### config.mk
export PLATFORM = ihp-sg13g2
export DESIGN_NAME = steer_buffer
export DESIGN_NICKNAME = d
export VERILOG_FILES = /design/src/rtl/steer_buffer.sv
export SDC_FILE = /design/constraint.sdc
export NUM_CORES = 1
export LEC_CHECK = 0
export BUFFER_PORTS_ARGS = -buffer_cell sg13g2_buf_2
export CORE_MARGIN = 22
export CORE_UTILIZATION = 35
export DETAILED_ROUTE_END_ITERATION = 7
export SYNTH_ARGS = -nofsm -noshare
export SYNTH_HDL_FRONTEND = slang
export SYNTH_SLANG_ARGS = --single-unit
### constraint.sdc
create_clock -name clk -period 1.7 [get_ports clk]
set_input_delay 0 -clock clk [delete_from_list [all_inputs] [get_ports clk]]
set_output_delay 0 -clock clk [all_outputs]
set_load 0.1 [all_outputs]
### src/rtl/steer_buffer.sv
// steer_buffer: ping-pong pair of 8x8 banks with sequential or steered reads
module steer_buffer (
   input  logic       clk,
   input  logic       resetn,
   input  logic [7:0] datain,
   input  logic       enwr,
   input  logic       enrd,
   input  logic       wa,
   input  logic       ena,
   input  logic       enb,
   input  logic       resetaddr,
   input  logic       ensteer,
   input  logic [2:0] selectline,
   output logic [7:0] dataout,
   output logic       dataval,
   output logic [1:0] statea,
   output logic [1:0] stateb,
   output logic [2:0] ptra,
   output logic [2:0] ptrb,
   output logic       bankdone,
   output logic       overrun
);
   typedef enum logic [1:0] {EMPTY, FILL, FULL, DRAIN} state_t;
   state_t     st  [2];
   logic [2:0] ptr [2];
   logic [7:0] mem [2][8];
   logic wb, rb, wr_hit, rd_hit, wr_ok, wr_blk, seq_ok, str_ok;
   // bank index 0 is A, 1 is B; the read bank is always the one not being written
   assign wb     = wa;
   assign rb     = ~wa;
   assign wr_hit = enwr && (wa ? enb : ena);
   assign rd_hit = enrd && (wa ? ena : enb);
   assign wr_ok  = wr_hit && (st[wb] == EMPTY || st[wb] == FILL);
   assign wr_blk = wr_hit && !wr_ok;
   assign seq_ok = rd_hit && !ensteer && (st[rb] == FULL || st[rb] == DRAIN);
   assign str_ok = rd_hit && ensteer;
   assign statea = st[0];
   assign stateb = st[1];
   assign ptra   = ptr[0];
   assign ptrb   = ptr[1];
   always_ff @(posedge clk)
      if (resetn && !resetaddr && wr_ok) mem[wb][ptr[wb]] <= datain;
   always_ff @(posedge clk) begin
      if (!resetn) begin
         st[0]    <= EMPTY;
         st[1]    <= EMPTY;
         ptr[0]   <= '0;
         ptr[1]   <= '0;
         dataout  <= '0;
         dataval  <= 1'b0;
         bankdone <= 1'b0;
         overrun  <= 1'b0;
      end else if (resetaddr) begin
         st[0]    <= EMPTY;
         st[1]    <= EMPTY;
         ptr[0]   <= '0;
         ptr[1]   <= '0;
         dataval  <= 1'b0;
         bankdone <= 1'b0;
      end else begin
         dataval  <= seq_ok || str_ok;
         bankdone <= seq_ok && ptr[rb] == 3'd7;
         if (wr_blk) overrun <= 1'b1;
         if (wr_ok) begin
            ptr[wb] <= ptr[wb] + 3'd1;
            st[wb]  <= ptr[wb] == 3'd7 ? FULL : FILL;
         end
         if (seq_ok) begin
            ptr[rb] <= ptr[rb] + 3'd1;
            st[rb]  <= ptr[rb] == 3'd7 ? EMPTY : DRAIN;
            dataout <= mem[rb][ptr[rb]];
         end else if (str_ok) begin
            dataout <= mem[rb][selectline];
         end
      end
   end
endmodule

# == After elaboration in Yosys (flattened, before gate mapping) ==
# Memories as Yosys holds them, arrays and structs flattened.
# Index checks and enable logic that the tools add are counted.
# op_classes
n_addsub,2
n_mux,44
eq_ne,5
order_cmp,4
n_reduce_logical,26
bitwise,10
# ops
op,n
2-to-1 mux 64 bit,1
2-to-1 mux 8 bit,7
binary-select mux 8 bit (select 3 bit),2
demux 8 bit (select 3 bit),1
2-to-1 mux 1 bit,23
"greater-or-equal comparator 4 bit, second input constant",3
2-to-1 mux 2 bit,6
2-to-1 mux 3 bit,4
inverter 3 -> 4 bit,3
logical AND 1 bit,11
"adder 3 x 1 -> 3 bit, second input constant",2
"equality test 3 bit, second input constant",2
OR reduction 2 bit,3
OR reduction 3 bit,2
"equality test 2 bit, second input constant",2
"< comparator 4 x 1 -> 1 bit, second input constant",1
bitwise OR 1 bit,4
AND reduction 2 bit,2
zero test 1 bit,3
logical OR 1 bit,3
inverter 1 bit,3
"equality test 2 x 1 -> 1 bit, second input constant",1
zero test 2 bit,1
nonzero test 2 bit,1
# word_totals
memories,3
ram_bits,138
inputBits,20
word_cells,98
register_bits,11
output_inout_bits,21
# memory_table
memory,depth,width,rd,rd_ports_with_merged_regs,write_ports,line_no,source
mem,2,64,1,0,1,26,logic [7:0] mem [2][8];
ptr,2,3,4,0,2,25,logic [2:0] ptr [2];
st,2,2,4,0,2,24,state_t st [2];

# == Logic depth before layout (Yosys ltp) ==
# Gate-level depths: netlist of run 1.
# An unclocked memory read counts as a cell.
# depth
ltp_word,11
ltp_mapped,9

# == Least setup slack after synthesis of run 1 ==
# Ideal clock, no wire load.
# synth_timing
kind,reg2reg
startpoint,memory ptr[1][2]
endpoint,register dataout[1]
stages_incl_launch_ff,8
t_required_ps,1578
slack_ps,179
synth_period_minus_slack_ps,1521
t_arrival_ps,1399
setup_time_ps,122
cell_sequence,dfrbpq_1 > buf_2 > buf_1 > mux2_1 > a22oi_1 > nand4_1 > a22oi_1 > nand2_1
# synth_lines
item,line_no,source
start: declaration,25,
end signal: assignment,71,dataout <= mem[rb][ptr[rb]];
end signal: assignment,73,dataout <= mem[rb][selectline];
end: declaration,14,"output logic [7:0] dataout,"

==> flow_summary.toml, run 1 <==
[status]
status = "finished, violations left"
violations = "max-fanout violations"

[synthesis]
synth-warning-count = 1
synth_seq_cells = 149
syn_avg_cell_area_um2 = 22.2
synth_area_mm2 = 0.0151
synth_top_area_share_pct = 48.2
yosysSeqAreaShare_pct = 48.2
syn_inst = 681
synth.distinct_cells = 34
yosys-top-cells-area = "dfrbpq_1 48%, mux2_1 22%, mux4_1 9.8%"
ys.flop_type = "dfrbpq_1"
yosysTopAreaCell = "dfrbpq_1"

[route]
post_drt_wl_per_cell_um = 34.2
ant_nets = 0
remaining_drc_errors = 0
firstDrtPassIters = 4
avgViaCountPerCell = 6.26
drt_wl_total_mm = 32.8
drt_iter0_markers = 271
vias = 6009

[clock_tree]
clkSinkCount = 149
cts_setup_buffers = 0
cts-buffers-inserted = 49
htree_num_levels = 5
cts_buffer_depth = 3
cts_tree = "done"
cts.clk_slew.worst_paths_ns = 0.03
hold_buffers = 16
ctsResizeCount = 0
clkLatencyLatePin_ns = 0.38
ctsRootBufferMaster = "buf_8"

[worst_setup_path]
critPathBufInv = 1
critPathMaxStageDelay_ns = 0.29
required_ns = 1.95
cp-start-kind = "flop"
cpLargestDelayFamily = "simple AND/OR/NAND/NOR gates"
path_class = "reg2reg"
end_kind = "flop"
crit_slowest_cell = "dfrbpq_1"
path_cells = "nand2_1 -> o21ai_1 -> and2_1 -> buf_2 -> mux2_1"
cp_max_fo = 8
arrival_ns = 1.72

[global_route]
grt_pass1_vias = 6370
grt_use_total_pct = 6.84
overflow = 0
antenna_found_initial = 0
grt_max_degree = 17
grt_pass1_wl_mm = 48.8

[min_path]
min_path_type = "in2reg"

[timing]
slew_violations = 0
rsz0062_at_grt = "false"
max-slew-margin-rel_pct = 86.2
layout_min_cycle_time_ns = 1.47
fin_skew_ns = 0.0126
finalHoldWorstSlack_ns = 0.0273
setup_viol = 0
clock.fmax_ghz = 0.682
final.setup.tns_ns = 0
setup_slack_ns = 0.235
drv_fanout = 1
period_share_pct = 86.2
worstMarginPinSlew_ns = 0.345
hold_violations = 0

[cells_and_area]
fill_cells = 2492
drive_gt1_share_pct = 13.2
n_antenna_cell = 0
area_delta_synth_final_pct = 20.7
fin_nets = 971
final_core_util_pct = 43.1
regArea_mm2 = 0.00730
multiInputGateArea_mm2 = 0.00696

[power_and_ir_drop]
p_leak_nw = 1620
ir_drop_mv = 6.57
powerDensity_mw_per_mm2 = 524
totalPowerFinal_mw = 9.59

[die]
tap_cells = 0
initial_core_util_pct = 35.7
ios = 41
dieArea_mm2 = 0.0635
rows = 54
dieHeight_um = 252
core_mm2 = 0.0424
die_w_um = 252

[placement]
dp_hpwl_mm = 24.3
place.port_buffers = 40
place.gp.congestion = 0.507
pre_cts_ws_ns = 0.192

[flow_run]
maxCapViolations = 0
[placed cells by master, fill, tap and decap left out, types with 6 or more instances in the layout]
cell type      Yosys  final
a21oi_1           21     21
a22oi_1           28     28
and2_1            11     11
buf_1             32     62
buf_16             1     16
buf_2             16     63
buf_8              7     34
dfrbpq_1         149    149
dlygate4sd3_1      0     16
inv_1             11     22
mux2_1           184    184
mux4_1            39     39
nand2_1           35     35
nand2b_1           6      6
nand3_1           12     12
nand4_1           11     11
nor2_1            23     23
nor2b_1           14     14
nor3_1            14     14
o21ai_1           25     25
tiehi              1    149
[through the flow]
stage / cell area [µm²] / std cells
3_5_place_dp: 16500 / 884
2_1_floorplan: 16200 / 829
5_1_grt: 18300 / 960
3_3_place_gp: 16500 / 884
4_1_cts: 18300 / 960
6_report: 18300 / 960
[cell usage after synthesis (3+ instances only)]
cell and instances:
and2_1 11, buf_2 16, buf_4 16, mux4_1 39, a221oi_1 3, buf_8 7
mux2_1 184, inv_1 11, nand2_2 3, o21ai_1 25, a22oi_1 28, a21oi_1 21
nand4_1 11, nor2_1 23, nand3_1 12, nand2b_1 6, buf_1 32, nor3_1 14
nor2b_2 3, dfrbpq_1 149, nand2_1 35, nor2b_1 14
[worst reg2reg max path, stage by stage, from the launching register on]
cell and delay, ns:
dfrbpq_1 0.29, nand2_1 0.18, o21ai_1 0.28, and2_1 0.26, buf_2 0.17, mux2_1 0.18
[flip-flops by register name, indices dropped and copies added, names as in the netlist]
signal,count
dataout,8
bankdone,1
mem,128
st,4
dataval,1
ptr,6
overrun,1
[worst paths after layout]
path,startpoint,to,slack (ns),cells after the start
setup reg to reg,ptr[0][1]$_DFFE_PP_,mem[1][39]$_DFFE_PP_,0.23,5
hold / removal,ensteer,st[0][1]$_DFFE_PP_,0.03,6
setup / recovery,ptr[0][1]$_DFFE_PP_,mem[1][39]$_DFFE_PP_,0.23,5
hold reg to reg,mem[0][0]$_DFFE_PP_,mem[0][0]$_DFFE_PP_,0.31,1
[routing by layer]
metal	wire (µm)	up-vias	global-route usage (%)
Metal1	-	3050	-
Metal2	15400	2792	15.9
Metal3	15700	160	11.9
Metal4	1640	7	0.0408
Metal5	139	-	0
[cell families after synthesis]
kind of cell / count (synthesis) / synth area share (%)
buffers and inverters: 83 / 5.81
multiplexers: 224 / 32.0
flip-flops: 149 / 48.2
AO/OA/AOI/OAI: 79 / 5.22
other: 1 / 0.0479
XOR/XNOR: 4 / 0.383
AND/OR/NAND/NOR: 141 / 8.36
[power breakdown]
part           switching (mW)  internal, mW
registers              0.0692          4.92
clock network            1.23          2.81
logic                   0.256         0.303
[layout make-up]
type | instances | share of cell area (%)
Clock inverter | 11 | 0.327
Inverter | 11 | 0.327
Timing Repair Buffer | 143 | 7.22
Tie cell | 149 | 5.91
Multi-Input combinational cell | 448 | 38.1
Clock buffer | 49 | 8.23
Sequential cell | 149 | 39.9
Power figures use the tool's default switching activity.
==> run 2: changes to the inputs <==
RECOVER_POWER = 50   (was not set)
SETUP_SLACK_MARGIN = 0.3   (was not set)
==> run 2 against run 1 <==
  * The flow still finishes with violations (max-fanout violations)
  * Utilization barely moved
  * Critical path depth rose by 3
  * Fmax fell by 1.9%
  * Register-to-register slack improved by 0.06 ns
  * Die area did not move
  * Clock power barely moved
  * Global-route usage barely moved
  * Combinational power fell by 2%
  * Worst hold slack got worse by 0.00099 ns
  * Count of clock-buffer cells in the layout rose by 1
  * Critical path type is now in2reg
  * Critical endpoint is now mem[1][15]$_DFFE_PP_
  * Largest cell class unchanged
==> flow_summary.toml, run 2 (synthesis results as in run 1) <==
[placement]
pre_cts_ws_ns = 0.238
dp_hpwl_mm = 24.3
place.gp.congestion = 0.502
placed_cells = 882
place.port_buffers = 40

[power_and_ir_drop]
p_leak_nw = 1620
power_frac_seq_pct = 51.9
sw_frac_of_total_pct = 16.3
powerDensity_mw_per_mm2 = 526
power_switching_mw = 1.57
p_int_mw = 8.03
combPwrFrac_pct = 5.7
power.share.clock_pct = 42.4
totalPowerFinal_mw = 9.60
ir_drop_mv = 9.02

[die]
tap_cells = 0
dieHeight_um = 252
ios = 41
dieArea_mm2 = 0.0635
initial_core_util_pct = 35.7
core_mm2 = 0.0424
die_w_um = 252
rows = 54

[status]
violations = "max-fanout violations"
status = "finished, violations left"

[timing]
fin_skew_ns = 0.00800
drv_fanout = 1
worstMarginPinSlew_ns = 0.454
final.setup.tns_ns = 0
slew_violations = 0
max-slew-margin-rel_pct = 81.9
period_share_pct = 87.9
hold_violations = 0
setup_viol = 0
clock.fmax_ghz = 0.669
rsz0062_at_grt = "true"
layout_min_cycle_time_ns = 1.49
setup_slack_ns = 0.206

[route]
drt_wl_total_mm = 32.7
drt_iter0_markers = 315
ant_nets = 0
wl_metal3_mm = 15.5
post_drt_wl_per_cell_um = 34.1
remaining_drc_errors = 0
wl_metal2_mm = 15.9
metal4_length_mm = 1.25
firstDrtPassIters = 4
avgViaCountPerCell = 6.21
vias = 5957

[cells_and_area]
final_cell_mix = "184 x mux2_1, 149 x tiehi, 145 x dfrbpq_1"
layout.cells.non_filler = 960
n_antenna_cell = 0
area_delta_synth_final_pct = 20.6
largest_reg_flops = 128
layout_commonest_cell = "mux2_1"
fin_nets = 970
drive_gt1_share_pct = 10.2

[worst_setup_path]
cpLargestDelayFamily = "simple AND/OR/NAND/NOR gates"
crit_slowest_cell = "dlygate4sd3_1"
path_class = "in2reg"
critPathMaxStageDelay_ns = 0.35
critPathBufInv = 3
end_kind = "flop"
required_ns = 1.95
cp-start-kind = "input pin"
path_cells = "dlygate4sd3_1 -> buf_1 -> nor2b_1 -> and4_1 -> nand2b_1 -> nor3_1 -> buf_4 -> mux2_1"
arrival_ns = 1.75
cp_max_fo = 8
r2r_setup_slack_ns = 0.29

[clock_tree]
cts-buffers-inserted = 49
cts_buffer_depth = 3
clkSinkCount = 149
clkLatencyLatePin_ns = 0.38
cts_tree = "done"
ctsRootBufferMaster = "buf_8"
htree_num_levels = 5
cts.clk_slew.worst_paths_ns = 0.02

[global_route]
antenna_found_initial = 0
grt_pass1_wl_mm = 48.3
grt_pass1_vias = 6419
overflow = 0
grt_use_total_pct = 6.83
grt_max_degree = 17

[flow_run]
maxCapViolations = 0

[min_path]
min_path_type = "in2reg"
run 2: cell count changes in the layout (fill, tap and decap cells not counted):
cell,delta
dfrbpq_1,-4
nand2b_2,-2
buf_1,+29
buf_4,+6
buf_8,+1
nor2b_2,-1
nand2b_1,+2
dfrbpq_2,+4
and2_2,-1
and2_1,+1
nor2b_1,+1
buf_2,-36
run 2: final timing paths:
check	start	endpoint	depth (start not counted)
worst max-delay path	resetn	mem[1][15]$_DFFE_PP_	8
worst min-delay path	selectline[2]	dataout[3]$_SDFFE_PN0P_	5
worst max register to register	ptr[1][0]$_DFFE_PP_	dataout[2]$_SDFFE_PN0P_	7
worst min register to register	mem[0][8]$_DFFE_PP_	mem[0][8]$_DFFE_PP_	1
run 2: worst register-to-register path, stage delays in order, from the launching register on:
cell      delay [ns]
dfrbpq_1        0.27
buf_1           0.27
nor2_1          0.08
buf_1           0.20
a22oi_1         0.14
nand4_1         0.15
a22oi_1         0.11
nand2_1         0.07
run 2: cell type report:
class,count,area [µm²]
Multi-Input combinational cell,448,6940
Timing Repair Buffer,142,1310
Clock inverter,11,59.9
Sequential cell,149,7310
Inverter,11,59.9
Fill cell,2515,24200
Clock buffer,50,1510
Tie cell,149,1080
run 2: per-layer routing:
metal	part of all wire, %	vias to the layer above	track usage [%]
Metal3	47	148	11.6
Metal4	3.8	8	0.476
Metal5	0.14	-	0
Metal2	49	2761	15.7
Metal1	-	3040	-
run 2: repair_timing:
action | in CTS | in global routing
setup buffers | 0 | 1
cloned | 0 | 0
setup endpoints to repair | 10 | 51
resized for setup | 3 | 9
hold buffers | 16 | 0
hold endpoints to repair | 58 | 0
run 2: power groups by stage:
stage	combinational [mW]	sequential [mW]	clock (mW)
floorplan	0.418	5.01	0
global placement	0.515	5.02	0
detailed placement	0.518	5.02	0
CTS	0.541	4.98	4.10
global route	0.588	4.99	4.27
finish	0.547	4.98	4.07
run 2: per-stage QoR:
stage	utilization, %	cell area (µm²)	hold WS (ns)
after floorplan	-	16200	0.0994
after global placement	38.8	16400	0.192
after detailed placement	38.8	16400	0.197
after CTS	43.1	18300	0.0116
after global routing	43.1	18300	0.00754
final	43.1	18300	0.0263
==> run 3: changes to the inputs <==
ABC_AREA = 1   (was not set)
CTS_BUF_LIST = sg13g2_buf_4 sg13g2_buf_8   (was not set)
HOLD_SLACK_MARGIN = 0.06   (was not set)
==> run 3 against run 2 <==
  * The run still ends with max-fanout violations unresolved
  * Critical endpoint is now mem[0][39]$_DFFE_PP_
  * Non-clock buffer count increased by 61
  * Die area grew 2.7%
  * Highest routed layer unchanged
  * Fmax rose by 3.4%
  * Utilization is 0.15 points lower
==> flow_summary.toml, run 3 <==
[power_and_ir_drop]
powerDensity_mw_per_mm2 = 471
ir_drop_mv = 14.5
p_int_mw = 7.27
sw_frac_of_total_pct = 18.1
power_frac_seq_pct = 56.2
power.share.clock_pct = 36.5
p_leak_nw = 1630
combPwrFrac_pct = 7.3
power_switching_mw = 1.60

[clock_tree]
cts_buffer_depth = 3
clkLatencyLatePin_ns = 0.31
cts.clk_slew.worst_paths_ns = 0.02
ctsRootBufferMaster = "buf_8"
cts_tree = "done"
clkSinkCount = 149
htree_num_levels = 5
cts-buffers-inserted = 49

[worst_setup_path]
path_class = "in2reg"
r2r_setup_slack_ns = 0.26
path_cells = "dlygate4sd3_1 -> buf_2 -> inv_4 -> nor2_2 -> inv_4 -> nor2_2 -> nand2_1 -> nor2_1 -> nand3_1 -> buf_1 -> buf_1 -> o21ai_1"
cp-start-kind = "input pin"
worstRegToRegCells = 8
critPathBufInv = 6
required_ns = 1.86
cp_max_fo = 8
end_kind = "flop"
critPathMaxStageDelay_ns = 0.35
crit_slowest_cell = "dlygate4sd3_1"
cpLargestDelayFamily = "buffers and inverters"
arrival_ns = 1.60
cp.depth = 12

[cells_and_area]
layout_commonest_cell = "nand2_1"
final_cell_mix = "417 x nand2_1, 150 x buf_1, 149 x tiehi"
n_antenna_cell = 0
drive_gt1_share_pct = 7.73
area_delta_synth_final_pct = 20.4
final_core_util_pct = 42.9
layout.cells.non_filler = 1513
largest_reg_flops = 128
fin_nets = 1524

[global_route]
antenna_found_initial = 0
grt_pass1_vias = 8096
overflow = 0
grt_use_total_pct = 7.12
grt_max_degree = 17
grt_pass1_wl_mm = 53.6

[synthesis]
yosys-top-cells-area = "dfrbpq_1 47%, nand2_1 19%, nand3_1 8.2%"
synth-warning-count = 1
yosysSeqAreaShare_pct = 46.6
syn_avg_cell_area_um2 = 13.3
synth_area_mm2 = 0.0156
netlist_top_cells_count = "415 x nand2_1, 149 x dfrbpq_1, 141 x nand3_1"
synth.distinct_cells = 28
yosysMostFrequentCell = "nand2_1"
synth_seq_cells = 149
syn_inst = 1180
yosysTopAreaCell = "dfrbpq_1"
ys.flop_type = "dfrbpq_1"
synth_top_area_share_pct = 46.6

[status]
violations = "max-fanout violations"
status = "finished, violations left"

[die]
core_mm2 = 0.0439
initial_core_util_pct = 35.6
dieArea_mm2 = 0.0653
rows = 55
dieHeight_um = 255
die_w_um = 255
tap_cells = 0
ios = 41

[route]
post_drt_wl_per_cell_um = 23.3
vias = 8243
drt_iter0_markers = 471
remaining_drc_errors = 0
avgViaCountPerCell = 5.45
ant_nets = 0
drt_wl_total_mm = 35.2
firstDrtPassIters = 4

[timing]
drv_fanout = 1
final.setup.tns_ns = 0
clock.fmax_ghz = 0.692
setup_slack_ns = 0.255
fin_skew_ns = 0.00561
setup_viol = 0
period_share_pct = 85.0
rsz0062_at_grt = "true"
slew_violations = 0
max-slew-margin-rel_pct = 82.2
layout_min_cycle_time_ns = 1.44
hold_violations = 0
worstMarginPinSlew_ns = 0.445

[placement]
pre_cts_ws_ns = 0.0767
dp_hpwl_mm = 27.7
place.port_buffers = 40
placed_cells = 1418
place.gp.congestion = 0.507

[min_path]
min_path_type = "in2reg"
holdPathStages = 7

[flow_run]
maxCapViolations = 0
run 3: cell count changes in the layout (fill, tap and decap cells not counted), sizes merged, moves of 62 or more:
cell / previous run / this run
buf: 176 / 238
inv: 22 / 109
mux2: 185 / 2
nand2: 38 / 423
nand3: 12 / 141
o21ai: 25 / 127
run 3: cell families after synthesis:
kind of cell / count (synthesis) / synth area share [%]
other cells: 1 / 0.0464
mux: 2 / 0.232
xor+xnor: 2 / 0.186
simple gates: 687 / 34.6
buf+inv: 176 / 8.70
flops: 149 / 46.6
compound gates: 163 / 9.59
run 3: worst paths after layout:
check                           from                      end
setup / recovery              resetn     mem[0][39]$_DFFE_PP_
hold / removal                  enrd  dataout[5]$_SDFFE_PN0P_
setup reg to reg  st[1][1]$_DFFE_PP_     mem[0][39]$_DFFE_PP_
hold reg to reg   st[1][0]$_DFFE_PP_       st[1][0]$_DFFE_PP_
run 3: per-stage QoR:
stage / power, mW / hold WS [ns] / area, µm²
after floorplan: 5.45 / 0.0994 / 16700
after global placement: 5.64 / 0.179 / 17300
after detailed placement: 5.64 / 0.189 / 17300
after CTS: 8.91 / 0.0691 / 18700
after global routing: 9.18 / 0.123 / 18800
final: 8.88 / 0.117 / 18800
run 3: cell type report:
class / count / area (µm²)
clock inverter: 11 / 59.9
sequential: 149 / 7310
inverter: 98 / 552
clock buffer: 49 / 1160
timing repair buffer: 203 / 1710
fill: 2819 / 25100
tie: 149 / 1080
multi-input combinational: 854 / 6980
run 3: power by group through the flow:
stage	clock [mW]	combinational (mW)	sequential [mW]
floorplan	0	0.408	5.04
global placement	0	0.609	5.03
detailed placement	0	0.613	5.03
CTS	3.29	0.636	4.99
global route	3.45	0.724	5.00
finish	3.25	0.646	4.99
run 3: routing by layer:
layer	wire length, µm	up-vias	GRT usage [%]	share of wire [%]
Metal4	1030	4	0.0869	2.9
Metal5	16	-	0	0.045
Metal2	17400	3693	16.5	49
Metal3	16700	165	12.3	48
Metal1	-	4381	-	-
run 3: timing repair:
item | CTS | global route
hold buffers | 14 | 0
setup endpoints to repair | 4 | 92
endpoints found under the hold margin | 22 | 0
setup buffers | 2 | 19
pin swaps | 1 | 8
gates resized for setup | 1 | 13
run 3: worst register-to-register path: stages (launching register included):
cell and delay, ns:
dfrbpq_1 0.21, nand2b_1 0.13, nand2b_2 0.05, nand2_1 0.11
nor2_1 0.19, nand3_1 0.12, buf_1 0.15, buf_1 0.17
o21ai_1 0.15
